This run uses the ASAP7 PDK with modified .lib files. The gates' delay, capacitance and power values were changed, so the results differ from those of the original ASAP7. The other PDK files (.lef, .gds, wire RC) are unchanged.

**src/rtl/seq_run_ctrl.sv**
```systemverilog
// Sequence run controller: steps a 3-bit code through 0,1,3,7,6,4 (or the reverse),
// counting loops, with pause, abort and a one-cycle completion pulse.
module seq_run_ctrl (
    input  logic       clk,
    input  logic       rst,
    input  logic       start,
    input  logic       stop,
    input  logic       pause,
    input  logic       dir,
    input  logic [3:0] loops,
    output logic [2:0] out,
    output logic       busy,
    output logic       done,
    output logic [3:0] loop_cnt,
    output logic [1:0] state_dbg
);

    typedef enum logic [1:0] {
        IDLE  = 2'd0,
        RUN   = 2'd1,
        PAUSE = 2'd2,
        DONE  = 2'd3
    } state_t;

    state_t     state;
    logic       dir_q;
    logic [3:0] loops_q;

    logic       code_ok;
    logic [2:0] next_code;
    logic       at_last;
    logic [3:0] loop_inc;
    logic       finish;

    assign state_dbg = state;

    // Handshake: start is a request sampled only while IDLE; there is no
    // acknowledge other than busy rising on the following cycle.
    always_comb begin
        code_ok   = 1'b0;
        next_code = 3'd0;
        case (out)
            3'd0, 3'd1, 3'd3, 3'd7, 3'd6, 3'd4: code_ok = 1'b1;
            default:                            code_ok = 1'b0;
        endcase
        if (!dir_q) begin
            case (out)
                3'd0:    next_code = 3'd1;
                3'd1:    next_code = 3'd3;
                3'd3:    next_code = 3'd7;
                3'd7:    next_code = 3'd6;
                3'd6:    next_code = 3'd4;
                default: next_code = 3'd0;
            endcase
        end else begin
            case (out)
                3'd0:    next_code = 3'd4;
                3'd4:    next_code = 3'd6;
                3'd6:    next_code = 3'd7;
                3'd7:    next_code = 3'd3;
                3'd3:    next_code = 3'd1;
                default: next_code = 3'd0;
            endcase
        end
        at_last  = (out == (dir_q ? 3'd1 : 3'd4));
        loop_inc = loop_cnt + 4'd1;
        // Completing the final programmed loop wins over a simultaneous pause.
        finish   = at_last && (loops_q != 4'd0) && (loop_inc == loops_q);
    end

    always_ff @(posedge clk) begin
        if (rst) begin
            state    <= IDLE;
            out      <= 3'd0;
            busy     <= 1'b0;
            done     <= 1'b0;
            loop_cnt <= 4'd0;
            dir_q    <= 1'b0;
            loops_q  <= 4'd0;
        end else if (stop || !code_ok) begin
            state <= IDLE;
            out   <= 3'd0;
            busy  <= 1'b0;
            done  <= 1'b0;
        end else begin
            case (state)
                IDLE: begin
                    done <= 1'b0;
                    if (start) begin
                        state    <= RUN;
                        busy     <= 1'b1;
                        out      <= 3'd0;
                        loop_cnt <= 4'd0;
                        dir_q    <= dir;
                        loops_q  <= loops;
                    end
                end
                RUN: begin
                    if (finish) begin
                        state    <= DONE;
                        out      <= 3'd0;
                        loop_cnt <= loop_inc;
                        done     <= 1'b1;
                        busy     <= 1'b0;
                    end else if (pause) begin
                        state <= PAUSE;
                    end else begin
                        out <= next_code;
                        if (at_last) loop_cnt <= loop_inc;
                    end
                end
                PAUSE: begin
                    if (!pause) state <= RUN;
                end
                DONE: begin
                    state <= IDLE;
                    done  <= 1'b0;
                end
                default: begin
                    state <= IDLE;
                    out   <= 3'd0;
                    busy  <= 1'b0;
                    done  <= 1'b0;
                end
            endcase
        end
    end

endmodule

```
**config.mk**
```make
export PLATFORM = asap7
export DESIGN_NAME = seq_run_ctrl
export DESIGN_NICKNAME = d
export VERILOG_FILES = /design/src/rtl/seq_run_ctrl.sv
export SDC_FILE = /design/constraint.sdc
export NUM_CORES = 1
export LEC_CHECK = 0
export ABC_AREA = 1
export BUFFER_PORTS_ARGS = -buffer_cell BUFx2_ASAP7_75t_R
export CAP_MARGIN = 20
export CORE_MARGIN = 1.5
export CORE_UTILIZATION = 45
export CORNER = WC
export DETAILED_ROUTE_END_ITERATION = 10
export PLACE_DENSITY = 0.67
export SETUP_SLACK_MARGIN = 5.0
export SLEW_MARGIN = 30
export SYNTH_ARGS = -nofsm -noshare
export SYNTH_HDL_FRONTEND = slang
export SYNTH_SLANG_ARGS = --single-unit
export TNS_END_PERCENT = 20
export WC_NLDM_LIB_FILES = /design/modified/asap7sc7p5t_AO_RVT_SS_nldm_211120.lib /design/modified/asap7sc7p5t_INVBUF_RVT_SS_nldm_220122.lib /design/modified/asap7sc7p5t_OA_RVT_SS_nldm_211120.lib /design/modified/asap7sc7p5t_SIMPLE_RVT_SS_nldm_211120.lib /design/modified/asap7sc7p5t_SEQ_RVT_SS_nldm_220123.lib
```
**constraint.sdc**
```tcl
# times in ps, capacitances in fF
create_clock -name clk -period 498 [get_ports clk]
set_input_delay 74.7 -clock clk [delete_from_list [all_inputs] [get_ports clk]]
set_output_delay 74.7 -clock clk [all_outputs]
set_load 2 [all_outputs]
```
**asap7_excerpts/config.mk**
```make
# From asap7/config.mk (excerpt)
# The design's config.mk overrides what is set with ?=.
export DONT_USE_CELLS          = *x1p*_ASAP7* *xp*_ASAP7*
export DONT_USE_CELLS          += SDF* ICG*
export MIN_ROUTING_LAYER       ?= M2
export MIN_CLK_ROUTING_LAYER   ?= M4
export MAX_ROUTING_LAYER       ?= M7
```
**asap7_excerpts/tech.lef**
```lef
# From asap7/lef/asap7_tech_1x_201209.lef (excerpt)
LAYER M1
  TYPE ROUTING ;
  DIRECTION VERTICAL ;
  PITCH 0.036 ;
  WIDTH 0.018 ;
END M1
LAYER M2
  TYPE ROUTING ;
  DIRECTION HORIZONTAL ;
  WIDTH 0.018 ;
  PITCH 0.045 0.036 ;
END M2
LAYER M3
  TYPE ROUTING ;
  DIRECTION VERTICAL ;
  PITCH 0.036 ;
  WIDTH 0.018 ;
END M3
LAYER M4
  TYPE ROUTING ;
  DIRECTION HORIZONTAL ;
  PITCH 0.048 ;
  WIDTH 0.024 ;
END M4
LAYER M5
  TYPE ROUTING ;
  DIRECTION VERTICAL ;
  PITCH 0.048 ;
  WIDTH 0.024 ;
END M5
LAYER M6
  TYPE ROUTING ;
  DIRECTION HORIZONTAL ;
  PITCH 0.064 ;
  WIDTH 0.032 ;
END M6
LAYER M7
  TYPE ROUTING ;
  DIRECTION VERTICAL ;
  PITCH 0.064 ;
  WIDTH 0.032 ;
  TYPE ROUTING ;
  DIRECTION VERTICAL ;
END M7
# From asap7/lef/asap7sc7p5t_28_R_1x_220121a.lef (excerpt)
SITE asap7sc7p5t
  CLASS CORE ;
  SIZE 0.054 BY 0.270 ;
END asap7sc7p5t
```
**asap7_excerpts/setRC.tcl**
```tcl
# From asap7/setRC.tcl (excerpt)
# Resistance in kohm and capacitance in fF, per um of wire. Final timing uses extracted values instead.
set_layer_rc -layer M2 -resistance 4.62311E-02 -capacitance 1.84542E-01
set_layer_rc -layer M3 -resistance 3.63251E-02 -capacitance 1.53955E-01
set_layer_rc -layer M4 -resistance 2.03083E-02 -capacitance 1.89434E-01
set_layer_rc -layer M5 -resistance 1.93005E-02 -capacitance 1.71593E-01
set_layer_rc -layer M6 -resistance 1.18619E-02 -capacitance 1.76146E-01
set_layer_rc -layer M7 -resistance 1.25311E-02 -capacitance 1.47030E-01
set_wire_rc -signal -resistance 3.23151E-02 -capacitance 1.73323E-01
set_wire_rc -clock -resistance 5.13971E-02 -capacitance 1.44549E-01
```
**asap7_excerpts/modified/cells.lib**
```liberty
/* Modified .lib (not the original ASAP7 values) */
/* Excerpt of the modified library that the flow read. Cells: for some kinds of gate, the type with
   the most total area after synthesis (run 1). Some cells of the worst setup path after synthesis
   (run 1) are included. Delay tables are given for some arcs of that path, cut to the rows and
   columns near its slews and loads. Further tables are examples, with their first few index points
   only. Units and nominal conditions, the same in each file, are given once. Everything else is
   left out. */
/* /design/modified/asap7sc7p5t_AO_RVT_SS_nldm_211120.lib (modified) */
library (asap7sc7p5t_AO_RVT_SS_nldm_211120) {
  delay_model : table_lookup;
  capacitive_load_unit (1,ff);
  leakage_power_unit : "1pW";
  time_unit : "1ps";
  voltage_unit : "1V";
  input_threshold_pct_fall : 50;
  input_threshold_pct_rise : 50;
  nom_voltage : 0.63;
  output_threshold_pct_fall : 50;
  output_threshold_pct_rise : 50;
  slew_lower_threshold_pct_fall : 10;
  slew_lower_threshold_pct_rise : 10;
  slew_upper_threshold_pct_fall : 90;
  slew_upper_threshold_pct_rise : 90;
  lu_table_template (delay_template_7x7_x1) {
    variable_1 : input_net_transition;
    variable_2 : total_output_net_capacitance;
  }
  power_lut_template (power_template_7x7_x1) {
    variable_1 : input_transition_time;
    variable_2 : total_output_net_capacitance;
  }
  cell (AOI21x1_ASAP7_75t_R) {
    area : 0.11664;
    leakage_power () {
      value : 1157.61;
    }
    pin (Y) {
      direction : output;
      function : "(!A1 * !B) + (!A2 * !B)";
      timing () {
        related_pin : "A2";
        timing_sense : negative_unate;
        timing_type : combinational;
        cell_fall (delay_template_7x7_x1) {
          index_1 ("10, 20, 40");
          index_2 ("0.72, 1.44, 2.88");
          values ( \
            "14.584, 18.4429, 26.0738", \
            "17.6485, 21.6392, 29.2939", \
            "22.3674, 27.0492, 35.5835" \
          );
        }
      }
      internal_power () {
        related_pin : "B";
        when : "(!A1 * !A2)";
        rise_power (power_template_7x7_x1) {
          index_1 ("5, 10");
          index_2 ("0.36, 0.72");
          values ( \
            "0.136443, 0.138114", \
            "0.134092, 0.134978" \
          );
        }
      }
    }
    pin (A1) {
      direction : input;
      capacitance : 1.15298;
      rise_capacitance : 1.14331;
      fall_capacitance : 1.15298;
    }
    pin (A2) {
      direction : input;
      capacitance : 0.991594;
      rise_capacitance : 0.991594;
      fall_capacitance : 0.989075;
    }
    pin (B) {
      direction : input;
      capacitance : 1.19431;
      rise_capacitance : 1.19431;
      fall_capacitance : 1.19195;
    }
  }
}
/* /design/modified/asap7sc7p5t_INVBUF_RVT_SS_nldm_220122.lib (modified) */
library (asap7sc7p5t_INVBUF_RVT_SS_nldm_211120) {
  lu_table_template (delay_template_7x7_x1) {
    variable_1 : input_net_transition;
    variable_2 : total_output_net_capacitance;
  }
  cell (BUFx2_ASAP7_75t_R) {
    area : 0.0729;
    leakage_power () {
      value : 1716.17;
    }
    pin (Y) {
      direction : output;
      function : "A";
      timing () {
        related_pin : "A";
        timing_sense : positive_unate;
        timing_type : combinational;
        cell_rise (delay_template_7x7_x1) {
          index_1 ("5, 10, 20");
          index_2 ("1.44, 2.88, 5.76");
          values ( \
            "24.163, 29.4078, 38.9717", \
            "26.0412, 31.3093, 40.7749", \
            "29.598, 34.8187, 44.3915" \
          );
        }
      }
    }
    pin (A) {
      direction : input;
      capacitance : 0.53689;
      rise_capacitance : 0.53689;
      fall_capacitance : 0.536757;
    }
  }
  cell (INVx1_ASAP7_75t_R) {
    area : 0.04374;
    leakage_power () {
      value : 572.798;
    }
    pin (Y) {
      direction : output;
      function : "!A";
    }
    pin (A) {
      direction : input;
      capacitance : 0.578766;
      rise_capacitance : 0.578766;
      fall_capacitance : 0.578112;
    }
  }
  cell (INVx6_ASAP7_75t_R) {
    area : 0.11664;
    pin (Y) {
      direction : output;
      function : "!A";
      timing () {
        related_pin : "A";
        timing_sense : negative_unate;
        timing_type : combinational;
        cell_fall (delay_template_7x7_x1) {
          index_1 ("80, 160");
          index_2 ("5.76, 11.52");
          values ( \
            "37.4578, 51.3695", \
            "50.5295, 70.2033" \
          );
        }
      }
    }
    pin (A) {
      direction : input;
      capacitance : 3.23191;
      rise_capacitance : 3.23191;
      fall_capacitance : 3.22813;
    }
  }
}
/* /design/modified/asap7sc7p5t_OA_RVT_SS_nldm_211120.lib (modified) */
library (asap7sc7p5t_OA_RVT_SS_nldm_211120) {
  lu_table_template (delay_template_7x7_x1) {
    variable_1 : input_net_transition;
    variable_2 : total_output_net_capacitance;
  }
  cell (OA211x2_ASAP7_75t_R) {
    area : 0.11664;
    leakage_power () {
      value : 1459.07;
    }
    pin (Y) {
      direction : output;
      function : "(A1 * B * C) + (A2 * B * C)";
      timing () {
        related_pin : "A1";
        timing_sense : positive_unate;
        timing_type : combinational;
        cell_rise (delay_template_7x7_x1) {
          index_1 ("5, 10, 20");
          index_2 ("1.44, 2.88");
          values ( \
            "61.2909, 71.8606", \
            "63.5387, 74.0824", \
            "68.336, 78.9105" \
          );
        }
      }
    }
    pin (A1) {
      direction : input;
      capacitance : 0.389165;
      rise_capacitance : 0.387046;
      fall_capacitance : 0.389165;
    }
    pin (A2) {
      direction : input;
      capacitance : 0.414007;
      rise_capacitance : 0.414007;
      fall_capacitance : 0.41362;
    }
    pin (B) {
      direction : input;
      capacitance : 0.31385;
      rise_capacitance : 0.31385;
      fall_capacitance : 0.309544;
    }
    pin (C) {
      direction : input;
      capacitance : 0.322634;
      rise_capacitance : 0.322634;
      fall_capacitance : 0.316711;
    }
  }
}
/* /design/modified/asap7sc7p5t_SIMPLE_RVT_SS_nldm_211120.lib (modified) */
library (asap7sc7p5t_SIMPLE_RVT_SS_nldm_211120) {
  lu_table_template (delay_template_7x7_x1) {
    variable_1 : input_net_transition;
    variable_2 : total_output_net_capacitance;
  }
  power_lut_template (power_template_7x7_x1) {
    variable_1 : input_transition_time;
    variable_2 : total_output_net_capacitance;
  }
  cell (AND2x4_ASAP7_75t_R) {
    area : 0.1458;
    pin (Y) {
      direction : output;
      function : "(A * B)";
      timing () {
        related_pin : "A";
        timing_sense : positive_unate;
        timing_type : combinational;
        cell_rise (delay_template_7x7_x1) {
          index_1 ("10, 20, 40");
          index_2 ("2.88, 5.76");
          values ( \
            "38.89, 46.4715", \
            "42.3961, 49.973", \
            "48.8896, 56.47" \
          );
        }
      }
    }
    pin (A) {
      direction : input;
      capacitance : 0.828947;
      rise_capacitance : 0.828947;
      fall_capacitance : 0.811941;
    }
    pin (B) {
      direction : input;
      capacitance : 0.79594;
      rise_capacitance : 0.795471;
      fall_capacitance : 0.79594;
    }
  }
  cell (AND3x1_ASAP7_75t_R) {
    area : 0.08748;
    leakage_power () {
      value : 1417.33;
    }
    pin (Y) {
      direction : output;
      function : "(A * B * C)";
    }
    pin (A) {
      direction : input;
      capacitance : 0.477341;
      rise_capacitance : 0.47593;
      fall_capacitance : 0.477341;
    }
    pin (B) {
      direction : input;
      capacitance : 0.444686;
      rise_capacitance : 0.444686;
      fall_capacitance : 0.436726;
    }
    pin (C) {
      direction : input;
      capacitance : 0.443998;
      rise_capacitance : 0.443998;
      fall_capacitance : 0.434501;
    }
  }
  cell (NAND2x1_ASAP7_75t_R) {
    area : 0.08748;
    leakage_power () {
      value : 611.94;
    }
    pin (Y) {
      direction : output;
      function : "(!A) + (!B)";
      timing () {
        related_pin : "A";
        timing_sense : negative_unate;
        timing_type : combinational;
        cell_fall (delay_template_7x7_x1) {
          index_1 ("40, 80");
          index_2 ("0.72, 1.44, 2.88");
          values ( \
            "19.0594, 23.3267, 30.8977", \
            "24.2587, 29.8957, 39.1883" \
          );
        }
      }
      internal_power () {
        related_pin : "B";
        rise_power (power_template_7x7_x1) {
          index_1 ("5, 10, 20");
          index_2 ("0.72, 1.44");
          values ( \
            "0.159479, 0.164467", \
            "0.152929, 0.159175", \
            "0.147843, 0.151212" \
          );
        }
      }
    }
    pin (A) {
      direction : input;
      capacitance : 0.73067;
      rise_capacitance : 0.73067;
      fall_capacitance : 0.705012;
    }
    pin (B) {
      direction : input;
      capacitance : 0.730311;
      rise_capacitance : 0.730238;
      fall_capacitance : 0.730311;
    }
  }
  cell (NAND2x2_ASAP7_75t_R) {
    area : 0.1458;
    pin (Y) {
      direction : output;
      function : "(!A) + (!B)";
      timing () {
        related_pin : "B";
        timing_sense : negative_unate;
        timing_type : combinational;
        cell_rise (delay_template_7x7_x1) {
          index_1 ("20, 40");
          index_2 ("1.44, 2.88, 5.76");
          values ( \
            "18.4147, 23.3958, 33.3795", \
            "24.1996, 30.7606, 41.0642" \
          );
        }
      }
    }
    pin (A) {
      direction : input;
      capacitance : 1.41506;
      rise_capacitance : 1.41506;
      fall_capacitance : 1.36696;
    }
    pin (B) {
      direction : input;
      capacitance : 1.50965;
      rise_capacitance : 1.50965;
      fall_capacitance : 1.50783;
    }
  }
  cell (NAND3x2_ASAP7_75t_R) {
    area : 0.2916;
    pin (Y) {
      direction : output;
      function : "(!A) + (!B) + (!C)";
      timing () {
        related_pin : "B";
        timing_sense : negative_unate;
        timing_type : combinational;
        cell_rise (delay_template_7x7_x1) {
          index_1 ("20, 40, 80");
          index_2 ("1.44, 2.88, 5.76");
          values ( \
            "24.0569, 29.2259, 39.259", \
            "31.5215, 36.8415, 46.5919", \
            "42.4133, 49.7628, 61.9963" \
          );
        }
      }
    }
    pin (A) {
      direction : input;
      capacitance : 1.94912;
      rise_capacitance : 1.94671;
      fall_capacitance : 1.94912;
    }
    pin (B) {
      direction : input;
      capacitance : 1.90332;
      rise_capacitance : 1.90332;
      fall_capacitance : 1.83462;
    }
    pin (C) {
      direction : input;
      capacitance : 1.74295;
      rise_capacitance : 1.74295;
      fall_capacitance : 1.66179;
    }
  }
  cell (NOR2x1_ASAP7_75t_R) {
    area : 0.08748;
    leakage_power () {
      value : 1149.65;
    }
    pin (Y) {
      direction : output;
      function : "(!A * !B)";
      timing () {
        related_pin : "A";
        timing_sense : negative_unate;
        timing_type : combinational;
        cell_rise (delay_template_7x7_x1) {
          index_1 ("5, 10, 20");
          index_2 ("0.72, 1.44");
          values ( \
            "24.1243, 32.169", \
            "26.9479, 35.0522", \
            "31.8358, 40.0007" \
          );
        }
      }
    }
    pin (A) {
      direction : input;
      capacitance : 0.761566;
      rise_capacitance : 0.739605;
      fall_capacitance : 0.761566;
    }
    pin (B) {
      direction : input;
      capacitance : 0.77408;
      rise_capacitance : 0.77408;
      fall_capacitance : 0.772684;
    }
  }
  cell (OR2x2_ASAP7_75t_R) {
    area : 0.08748;
    leakage_power () {
      value : 1893.61;
    }
    pin (Y) {
      direction : output;
      function : "(A) + (B)";
      timing () {
        related_pin : "A";
        timing_sense : positive_unate;
        timing_type : combinational;
        cell_rise (delay_template_7x7_x1) {
          index_1 ("5, 10");
          index_2 ("1.44, 2.88, 5.76");
          values ( \
            "35.7813, 43.0596, 56.2326", \
            "38.3643, 45.6357, 58.8501" \
          );
        }
      }
    }
    pin (A) {
      direction : input;
      capacitance : 0.359506;
      rise_capacitance : 0.353129;
      fall_capacitance : 0.359506;
    }
    pin (B) {
      direction : input;
      capacitance : 0.369984;
      rise_capacitance : 0.369984;
      fall_capacitance : 0.369219;
    }
  }
  cell (XNOR2x2_ASAP7_75t_R) {
    area : 0.16038;
    leakage_power () {
      value : 2361.57;
    }
    pin (Y) {
      direction : output;
      function : "(A * B) + (!A * !B)";
      timing () {
        related_pin : "A";
        timing_sense : positive_unate;
        timing_type : combinational;
        when : "B";
        cell_rise (delay_template_7x7_x1) {
          index_1 ("5, 10, 20");
          index_2 ("1.44, 2.88, 5.76");
          values ( \
            "32.5482, 38.5549, 48.9336", \
            "33.8989, 39.9078, 50.2875", \
            "36.5612, 42.5591, 52.942" \
          );
        }
      }
    }
    pin (A) {
      direction : input;
      capacitance : 0.866103;
      rise_capacitance : 0.865322;
      fall_capacitance : 0.866103;
    }
    pin (B) {
      direction : input;
      capacitance : 0.824439;
      rise_capacitance : 0.824439;
      fall_capacitance : 0.742702;
    }
  }
}
/* /design/modified/asap7sc7p5t_SEQ_RVT_SS_nldm_220123.lib (modified) */
library (asap7sc7p5t_SEQ_RVT_SS_nldm_220123) {
  lu_table_template (delay_template_7x7) {
    variable_1 : input_net_transition;
    variable_2 : total_output_net_capacitance;
  }
  power_lut_template (passive_power_template_7x1) {
    variable_1 : input_transition_time;
  }
  cell (DFFHQNx1_ASAP7_75t_R) {
    area : 0.2916;
    leakage_power () {
      value : 2266.73;
    }
    pin (QN) {
      direction : output;
      function : "IQN";
      timing () {
        related_pin : "CLK";
        timing_sense : non_unate;
        timing_type : rising_edge;
        cell_rise (delay_template_7x7) {
          index_1 ("5, 10");
          index_2 ("5.76, 11.52");
          values ( \
            "109.056, 146.675", \
            "110.842, 148.464" \
          );
        }
      }
    }
    pin (CLK) {
      direction : input;
      capacitance : 0.442172;
      rise_capacitance : 0.442101;
      fall_capacitance : 0.442172;
      internal_power () {
        when : "(!D * !QN)";
        fall_power (passive_power_template_7x1) {
          index_1 ("5, 10, 20");
          values ( \
            "0.473867, 0.471659, 0.467357" \
          );
        }
      }
    }
    pin (D) {
      direction : input;
      capacitance : 0.519479;
      rise_capacitance : 0.519479;
      fall_capacitance : 0.51347;
    }
    ff (IQN,IQNN) {
      clocked_on : "CLK";
      next_state : "!D";
    }
  }
}
```
The following results are with the modified .lib, not the original.
# Use of the excerpt's cells after synthesis (run 1)

Instances and area:

| cell type                     | count | area of all instances (um^2) |
|---|---|---|
| DFFHQNx1                      | 16    | 4.666 |
| NAND2x1                       | 32    | 2.799 |
| AOI21x1                       | 13    | 1.516 |
| NAND2x2                       | 8     | 1.166 |
| NAND3x2                       | 3     | 0.875 |
| INVx1                         | 19    | 0.831 |
| OA211x2                       | 6     | 0.700 |
| BUFx2                         | 6     | 0.437 |
| AND3x1                        | 2     | 0.175 |
| NOR2x1                        | 2     | 0.175 |
| OR2x2                         | 2     | 0.175 |
| XNOR2x2                       | 1     | 0.160 |
| AND2x4                        | 1     | 0.146 |
| INVx6                         | 1     | 0.117 |
| types not in the excerpt (12) | 41    | 4.680 |
| all cells                     | 153   | 18.619 |

# Worst setup path after synthesis (run 1), arc by arc

Ideal clock, no wire load.

Path kind: register to register
Launch clock arrival: 0.0 ps

Arcs:

| cell type | arc       | transitions  | input transition (ps) | output load (fF) | arc delay (ps) |
|---|---|---|---|---|---|
| DFFHQNx1  | CLK -> QN | rise -> rise | 0.0                   | 6.35             | 111.1 |
| INVx6     | A -> Y    | rise -> fall | 104.1                 | 6.22             | 42.7 |
| NAND3x2   | C -> Y    | fall -> rise | 47.4                  | 3.12             | 43.4 |
| NAND2x1   | A -> Y    | rise -> fall | 49.4                  | 1.15             | 23.0 |
| NAND2x1   | B -> Y    | fall -> rise | 31.9                  | 0.99             | 23.9 |
| AOI21x1   | A2 -> Y   | rise -> fall | 36.4                  | 1.83             | 28.4 |
| NAND3x2   | B -> Y    | fall -> rise | 37.0                  | 3.78             | 38.8 |
| NAND2x2   | B -> Y    | rise -> fall | 49.0                  | 1.51             | 19.9 |
| NAND2x2   | B -> Y    | fall -> rise | 27.4                  | 2.82             | 25.9 |
| NAND2x2   | B -> Y    | rise -> fall | 52.3                  | 5.27             | 33.6 |
| NAND2x1   | B -> Y    | fall -> rise | 39.5                  | 0.83             | 24.9 |
| AND2x4    | A -> Y    | rise -> rise | 26.9                  | 0.52             | 38.4 |

Arrival time: 453.9 ps
Required time: 469.6 ps
Path slack: 15.6 ps

The following results are with the modified .lib, not the original.
==> qor.yml, run 1 <==
min_period_over_period_pct: 99.4
synthCells: 153
rsz0062_at_grt: "yes"
wl_per_cell_um: 1.42
critPathRequiredTime_ps: 538
syn_area_per_cell_um2: 0.122
dpl.cell_count: 221
cts_buffers: 3
synthFlopType: "DFFHQNx1"
via_per_inst: 5.55
grt_pass1_wl_um: 552
ios: 21
ys_seq_area_share_pct: 25.1
num_rows: 23
die_y_um: 9.43
cpMostUsedCell: "NAND2x2"
postCtsHoldBufs: 0
syn_nets: 163
worstMarginPinSlew_ps: 146
nFillCells: 218
arrival_ps: 535
status: "complete, no violations"
diodes: 0
drtAntennaViolNets: 0
layout-drive-gt1-share_pct: 39.9
drc_errors: 0
dp_worst_setup_slack_ps: -0.248
setup-violations-final: 0
max_stage_delay_ps: 110
clock_path_buffers: 2
synth_area_um2: 18.6
grt_max_degree: 11
cp_top_family: "XOR/XNOR gates"
grt.overflow.total: 0
slowest_stage: "DFFHQNx1"
async_reset_ff_share_pct: 0
wl_um: 326
fin_cells: 229
crit_buf_inv: 2
leakage_nw: 201
synth_warnings: 1
layout_setup_ws_ps: 3.16
core_area_um2: 39.6
total_power_w: 0.0000660
num-nets-final: 195
hold_viol: 0
dr.pass1.iters: 2
fin_skew_ps: 5.26
io_buffers: 20
fin_crit_ps: 495
hold_class: "in -> reg"
first_global_vias: 1285
cp-start-kind: "register"
clockRootBuffer: "BUFx2"
clk_pin_slew_ps: 43
p_per_area_nw_per_um2: 2970
regToRegSetupSlack_ps: 3
vias: 1272
first_iter_violations: 6
ys_types: 26
worstPathMaxFanout: 4
slew_viol_final: 0
place_congestion: 0.503
ir_worst_vdd_v: 0.000871
maxCapViolCount: 0
die_area_um2: 89.0
slew_headroom_pct: 54.5
htree_levels: 1
die_w_um: 9.43
cp-end-kind: "register"
critical_path_class: "reg -> reg"
clock_latency_ps: 64
fmax_ghz: 2.02
cts_tree: "built"
dp_hpwl_um: 272
ys_ff_latch: 16
holdWs_ps: 37.1
clkSinkCount: 16
crit_chain: "BUFx3, XOR2x2, XNOR2x2, NOR2x2, NAND3x2, NAND2x2, NAND2x2, BUFx2, AO21x1, AOI21x1"
synthToLayoutAreaGrowth_pct: 19.4
grt_usage_pct: 4.80
initial_core_util_pct: 47.1
-- kinds of logic (layout without fill, tap and decap cells) --
kind of cell / count (synthesis) / in the layout / synth area share (%)
AND/OR/NAND/NOR: 66 / 66 / 42.5
buffers and inverters: 37 / 67 / 11.6
AO/OA/AOI/OAI: 32 / 32 / 19.1
flip-flops: 16 / 16 / 25.1
XOR/XNOR: 2 / 2 / 1.72
-- where the power goes --
part	total, W	switching (W)	internal (W)
clock	0.0000123	0.00000914	0.00000312
sequential	0.0000350	0.00000171	0.0000333
combinational	0.0000187	0.0000115	0.00000705
-- Yosys cell counts (2+ instances only) --
cell type | number | area share [%]
NAND2x1 | 32 | 15
NOR2x1 | 2 | 0.94
AO21x1 | 10 | 4.7
OR3x1 | 2 | 0.94
DFFHQNx1 | 16 | 25
INVx3 | 4 | 1.6
AND3x1 | 2 | 0.94
NAND3x2 | 3 | 4.7
INVx2 | 5 | 1.6
NAND3x1 | 13 | 11
AOI21x1 | 13 | 8.1
BUFx2 | 6 | 2.3
OA211x2 | 6 | 3.8
INVx1 | 19 | 4.5
NAND2x2 | 8 | 6.3
OR2x2 | 2 | 0.94
-- layout make-up --
type	instances	area [um2]	share of cell area (%)
flip-flops and latches	16	4.68	21.0
clock buffers	3	0.219	0.984
inverters	31	1.72	7.74
multi-input cells	100	11.9	53.3
repair buffers	33	2.42	10.9
well taps	46	1.34	6.03
-- flip-flops by register name (all words and copies together) (netlist names) --
name,count
state_dbg,2
done,1
loops_q,4
out,3
dir_q,1
loop_cnt,4
busy,1
-- placed cells by master, fill, tap and decap left out, types with 2 or more instances in the layout --
| cell | Yosys | final |
|---|---|---|
| NAND2x1 | 32 | 32 |
| NAND2x2 | 8 | 8 |
| INVx1 | 19 | 19 |
| AND3x1 | 2 | 2 |
| DFFHQNx1 | 16 | 15 |
| OA211x2 | 6 | 6 |
| NAND3x2 | 3 | 3 |
| BUFx2 | 6 | 35 |
| NOR2x2 | 1 | 2 |
| NAND3x1 | 13 | 13 |
| INVx2 | 5 | 5 |
| AOI21x1 | 13 | 13 |
| OR2x2 | 2 | 2 |
| INVx3 | 4 | 4 |
| OR3x1 | 2 | 2 |
| AO21x1 | 10 | 10 |
-- path summary, 6_finish.rpt --
check | startpoint | to | depth (start not counted)
worst max register to register | loop_cnt[1]$_SDFFE_PP0P_ | out[1]$_SDFFE_PP0P_ | 10
worst min-delay path | rst | loop_cnt[2]$_SDFFE_PP0P_ | 2
worst max-delay path | loop_cnt[1]$_SDFFE_PP0P_ | out[1]$_SDFFE_PP0P_ | 10
worst min register to register | done$_SDFFE_PP0P_ | done$_SDFFE_PP0P_ | 1
-- per-stage QoR --
step | instance area [um2] | TNS [ps] | util (%)
after floorplan | 18.6 | 0 | -
after global placement | 21.6 | 0 | 54.5
after detailed placement | 21.6 | -0.248 | 54.5
after CTS | 21.9 | 0 | 55.3
after global routing | 22.2 | -25.7 | 56.2
final | 22.2 | 0 | 56.2
-- routing by layer --
| metal | wire (um) | vias up | GRT usage, % |
|---|---|---|---|
| M1 | - | 541 | - |
| M2 | 139 | 672 | 10.5 |
| M3 | 158 | 48 | 9.74 |
| M4 | 19 | 11 | 1.42 |
| M5 | 9 | 0 | 1.57 |
| M6 | 0 | 0 | 0 |
| M7 | 0 | - | 0 |
-- repair_timing --
item,4_1_cts,5_1_grt
pin swaps,1,5
setup buffers,1,4
setup endpoints to repair,2,7
cloned,0,0
gates resized for setup,1,1
Note: power is estimated with default switching activity, not from simulation.
==> run 2, diff against run 1 <==
--- a/config.mk
+++ b/config.mk
@@ -11,6 +11,7 @@
 export CORE_MARGIN = 1.5
 export CORE_UTILIZATION = 45
 export CORNER = WC
+export CTS_CLUSTER_SIZE = 10
 export DETAILED_ROUTE_END_ITERATION = 10
 export PLACE_DENSITY = 0.67
 export SETUP_SLACK_MARGIN = 5.0
==> constraint.sdc (replaced) <==
# times in ps, capacitances in fF
create_clock -name clk -period 595 [get_ports clk]
set_input_delay 89.25 -clock clk [delete_from_list [all_inputs] [get_ports clk]]
set_output_delay 89.25 -clock clk [all_outputs]
set_load 2 [all_outputs]
The following results are with the modified .lib, not the original.
==> qor.yml, run 2 (synthesized netlist as in run 1, its figures left out) <==
r2r_start: "loop_cnt[0]$_SDFFE_PP0P_"
via_per_inst: 5.63
grt_usage_pct: 4.64
slew_viol_final: 0
critPathRequiredTime_ps: 640
min_period_over_period_pct: 86.0
cp-end-kind: "register"
hold_path_depth: 2
clkSinkCount: 16
arrival_ps: 556
io_buffers: 20
cp-start-kind: "register"
first_iter_violations: 36
place_congestion: 0.499
num-nets-final: 182
slew_headroom_pct: 53.5
critical_path_class: "reg -> reg"
total_power_w: 0.0000542
fmax_ghz: 1.95
ctsResizeCount: 0
grt_pass1_wl_um: 534
dr.pass1.iters: 5
clock_path_buffers: 2
diodes: 0
worstPathMaxFanout: 6
drtAntennaViolNets: 0
wl_per_cell_um: 1.44
utilization_pct: 53.6
core_area_um2: 39.6
ir_worst_vdd_v: 0.000746
tns_ps: 0
setup-violations-final: 0
finalInstanceArea_um2: 21.2
cts_buffers: 3
num_rows: 23
die_y_um: 9.43
die_w_um: 9.43
cts_tree: "built"
rr_worst_depth: 11
first_global_vias: 1208
clockRootBuffer: "BUFx2"
worstHoldStart: "rst"
whs_endpoint: "loop_cnt[2]$_SDFFE_PP0P_"
worstMarginPinSlew_ps: 149
dpl-instance-area_um2: 21.0
clock_latency_ps: 63
regToRegSetupSlack_ps: 83
fin_skew_ps: 4.42
leakage_nw: 180
hold_class: "in -> reg"
wl_um: 311
postCtsHoldBufs: 0
critPathLaunch: "loop_cnt[0]$_SDFFE_PP0P_"
fin_crit_ps: 512
postCtsSetupBuffers: 0
rsz0062_at_grt: "no"
layout-drive-gt1-share_pct: 34.1
hold_viol: 0
grt.overflow.total: 0
grt_max_degree: 11
die_area_um2: 89.0
dp_hpwl_um: 260
clk_pin_slew_ps: 42
layout_common_cells: "NAND2x1 (32), BUFx2 (23), INVx1 (19)"
status: "complete, no violations"
synthToLayoutAreaGrowth_pct: 13.9
maxCapViolCount: 0
drc_errors: 0
ios: 21
final_common_cell: "NAND2x1"
initial_core_util_pct: 47.1
r2r-end: "out[2]$_SDFFE_PP0P_"
htree_levels: 1
largestRegisters: "loop_cnt: 4 flops, loops_q: 4 flops, out: 3 flops"
vias: 1215
p_per_area_nw_per_um2: 2560
[run 2: final cells by class]
class,instances,area [um2]
sequential,16,4.67
fill,216,18.4
multi-input combinational,100,11.8
inverter,31,1.72
clock buffer,3,0.219
timing repair buffer,20,1.46
tap,46,1.34
[run 2: worst max-delay path: stages (launching register included)]
cell and delay (ps):
DFFHQNx1 128, INVx6 42, NAND3x2 47, NAND2x1 26
NAND2x1 26, AOI21x1 29, NAND3x2 40, NAND2x2 20
NAND2x2 28, NAND2x2 37, NAND2x1 27, AND2x4 39
[run 2: power by group]
| part | internal (W) | switching, W | total (W) | leakage [nW] |
|---|---|---|---|---|
| Sequential | 0.0000279 | 0.00000161 | 0.0000295 | 30.1 |
| Combinational | 0.00000539 | 0.00000906 | 0.0000146 | 147 |
| Clock | 0.00000261 | 0.00000748 | 0.0000101 | 2.57 |
| Total | 0.0000359 | 0.0000181 | 0.0000542 | 180 |
[run 2: worst max-delay path by stage]
stage	endpoint	slack (ps)	cells past startpoint
finish	out[2]$_SDFFE_PP0P_	83	11
CTS	out[2]$_SDFFE_PP0P_	82	11
floorplan	out[2]$_SDFFE_PP0P_	113	11
global placement	out[2]$_SDFFE_PP0P_	92	11
detailed placement	out[2]$_SDFFE_PP0P_	88	11
global route	out[2]$_SDFFE_PP0P_	58	11
[run 2: stage by stage]
step | hold slack [ps] | worst slack, ps | std cells
CTS | 51.8 | 82.3 | 216
global route | 51.7 | 57.8 | 216
global placement | 93.1 | 92.4 | 213
detailed placement | 92.1 | 88.2 | 213
floorplan | 89.0 | 113 | 153
finish | 52.9 | 83.5 | 216
[run 2: metal layers]
| layer | global-route usage, % | vias to the layer above | wire length (um) | part of all wire, % |
|---|---|---|---|---|
| M1 | - | 515 | - | - |
| M2 | 10.5 | 634 | 129 | 41 |
| M3 | 8.96 | 52 | 148 | 48 |
| M4 | 1.56 | 14 | 23 | 7.4 |
| M5 | 1.48 | 0 | 10 | 3.2 |
| M6 | 0 | 0 | 0 | 0 |
| M7 | 0 | - | 0 | 0 |
==> run 3, diff against run 2 <==
--- a/config.mk
+++ b/config.mk
@@ -5,7 +5,6 @@
 export SDC_FILE = /design/constraint.sdc
 export NUM_CORES = 1
 export LEC_CHECK = 0
-export ABC_AREA = 1
 export BUFFER_PORTS_ARGS = -buffer_cell BUFx2_ASAP7_75t_R
 export CAP_MARGIN = 20
 export CORE_MARGIN = 1.5
The following results are with the modified .lib, not the original.
==> qor.yml, run 3 <==
status: "complete, no violations"
layout_common_cells: "BUFx2 (36), DFFHQNx1 (16), INVx1 (15)"
synth_top_cells_by_count: "DFFHQNx1 (16), INVx1 (15), NAND2x1 (14)"
critical_path_class: "reg -> reg"
fin_crit_ps: 583
synthToLayoutAreaGrowth_pct: 19.0
cts_buffers: 3
layout-drive-gt1-share_pct: 43.2
max_stage_delay_ps: 109
initial_core_util_pct: 48.0
yosysTopAreaCellShare_pct: 28.9
synth.most_common_cell: "DFFHQNx1"
synth_top_area_cell: "DFFHQNx1"
grt_usage_pct: 4.88
first_iter_violations: 28
layout_setup_ws_ps: 11.7
regArea_um2: 4.67
largestRegisters: "loop_cnt: 4 flops, loops_q: 4 flops, out: 3 flops"
htree_levels: 1
clock_latency_ps: 65
cpMostUsedCell: "OA211x2"
first_global_vias: 1204
dp_worst_setup_slack_ps: 10.5
vias: 1290
dp_hpwl_um: 252
clockRootBuffer: "BUFx2"
synthFlopType: "DFFHQNx1"
num_rows: 21
cp-end-kind: "register"
tns_ps: 0
hold_viol: 0
ir_worst_vdd_v: 0.000825
synth_warnings: 1
nFillCells: 195
slew_headroom_pct: 53.0
ys_seq_area_share_pct: 28.9
clkSinkCount: 16
min_period_over_period_pct: 98.0
slowest_stage: "DFFHQNx1"
multi_input_area_um2: 9.77
diodes: 0
ys_types: 29
rsz0062_at_grt: "no"
wl_per_cell_um: 1.55
clk_pin_slew_ps: 46
grt_max_degree: 12
die_area_um2: 80.8
ctsResizeCount: 0
critPathRequiredTime_ps: 657
ys_ff_latch: 16
grt_pass1_wl_um: 498
core_area_um2: 33.7
p_per_area_nw_per_um2: 2720
syn_area_per_cell_um2: 0.118
clock_path_buffers: 2
slew_viol_final: 0
fin_skew_ps: 5.13
wl_um: 317
utilization_pct: 57.1
arrival_ps: 645
worstMarginPinSlew_ps: 150
leakage_nw: 190
num-nets-final: 173
async_reset_ff_share_pct: 0
place_congestion: 0.485
die_w_um: 8.99
crit_chain: "OR2x2, OA211x2, AO221x1, OA31x2, OR3x1, OA211x2"
cp-start-kind: "register"
postCtsHoldBufs: 0
io_buffers: 20
ios: 21
cts_tree: "built"
m2_length_um: 119
fmax_ghz: 1.71
maxCapViolCount: 0
synth_area_um2: 16.2
m3_wirelength_um: 158
synth.area.top_cells: "DFFHQNx1 (29%), NAND2x1 (7.6%), OA211x2 (7.2%)"
via_per_inst: 6.32
route.m4.wl_um: 27
postCtsSetupBuffers: 0
worstPathMaxFanout: 6
final_common_cell: "BUFx2"
die_y_um: 8.99
synthCells: 137
syn_nets: 147
drc_errors: 0
grt.overflow.total: 0
drtAntennaViolNets: 0
dr.pass1.iters: 3
total_power_w: 0.0000523
setup-violations-final: 0
hold_class: "in -> reg"
run 3: worst max-delay path: cells and delay by family, from the launching register on:
family           cells  cell delay (ps)
flip-flops           1              109
AO/OA/AOI/OAI        4              339
AND/OR/NAND/NOR      2              131
run 3: cells by family after synthesis:
logic type,Yosys count,share of synthesized area [%]
flops,16,28.9
xor+xnor,3,2.98
compound gates,40,28.5
buf+inv,30,12.0
simple gates,48,27.6
run 3: per-stage QoR:
stage	hold WS (ps)	cell area, um2	std cells
floorplan	112	16.2	137
global placement	116	18.4	196
detailed placement	117	18.4	196
CTS	48.8	18.8	200
global route	47.1	19.2	204
finish	49.8	19.2	204
run 3: power by group:
part	switching [W]	internal (W)
Combinational	0.00000546	0.00000448
Sequential	0.000000968	0.0000275
Clock	0.00000834	0.00000542
run 3: per-layer routing:
metal  share of wire, %  global-route usage [%]
M6                    0                       0
M2                   38                    10.3
M4                  8.5                    2.03
M3                   50                    9.64
M5                  3.5                    1.78
M7                    0                       0
run 3: final timing paths:
check        depth (start not counted)                      from                       end  slack [ps]
max                                  6  loop_cnt[0]$_SDFFE_PP0P_       out[2]$_SDFFE_PP0P_          12
min                                  2                       rst  loop_cnt[2]$_SDFFE_PP0P_          50
max reg2reg                          6  loop_cnt[0]$_SDFFE_PP0P_       out[2]$_SDFFE_PP0P_          12
min reg2reg                          2         busy$_SDFFE_PP0P_         busy$_SDFFE_PP0P_         117
run 3: final cells by class:
type	count	area share, %
Multi-Input combinational cell	92	50.8
Sequential cell	16	24.3
Timing Repair Buffer	33	12.5
Tap cell	42	6.37
Inverter	17	4.02
Clock buffer	4	2.05
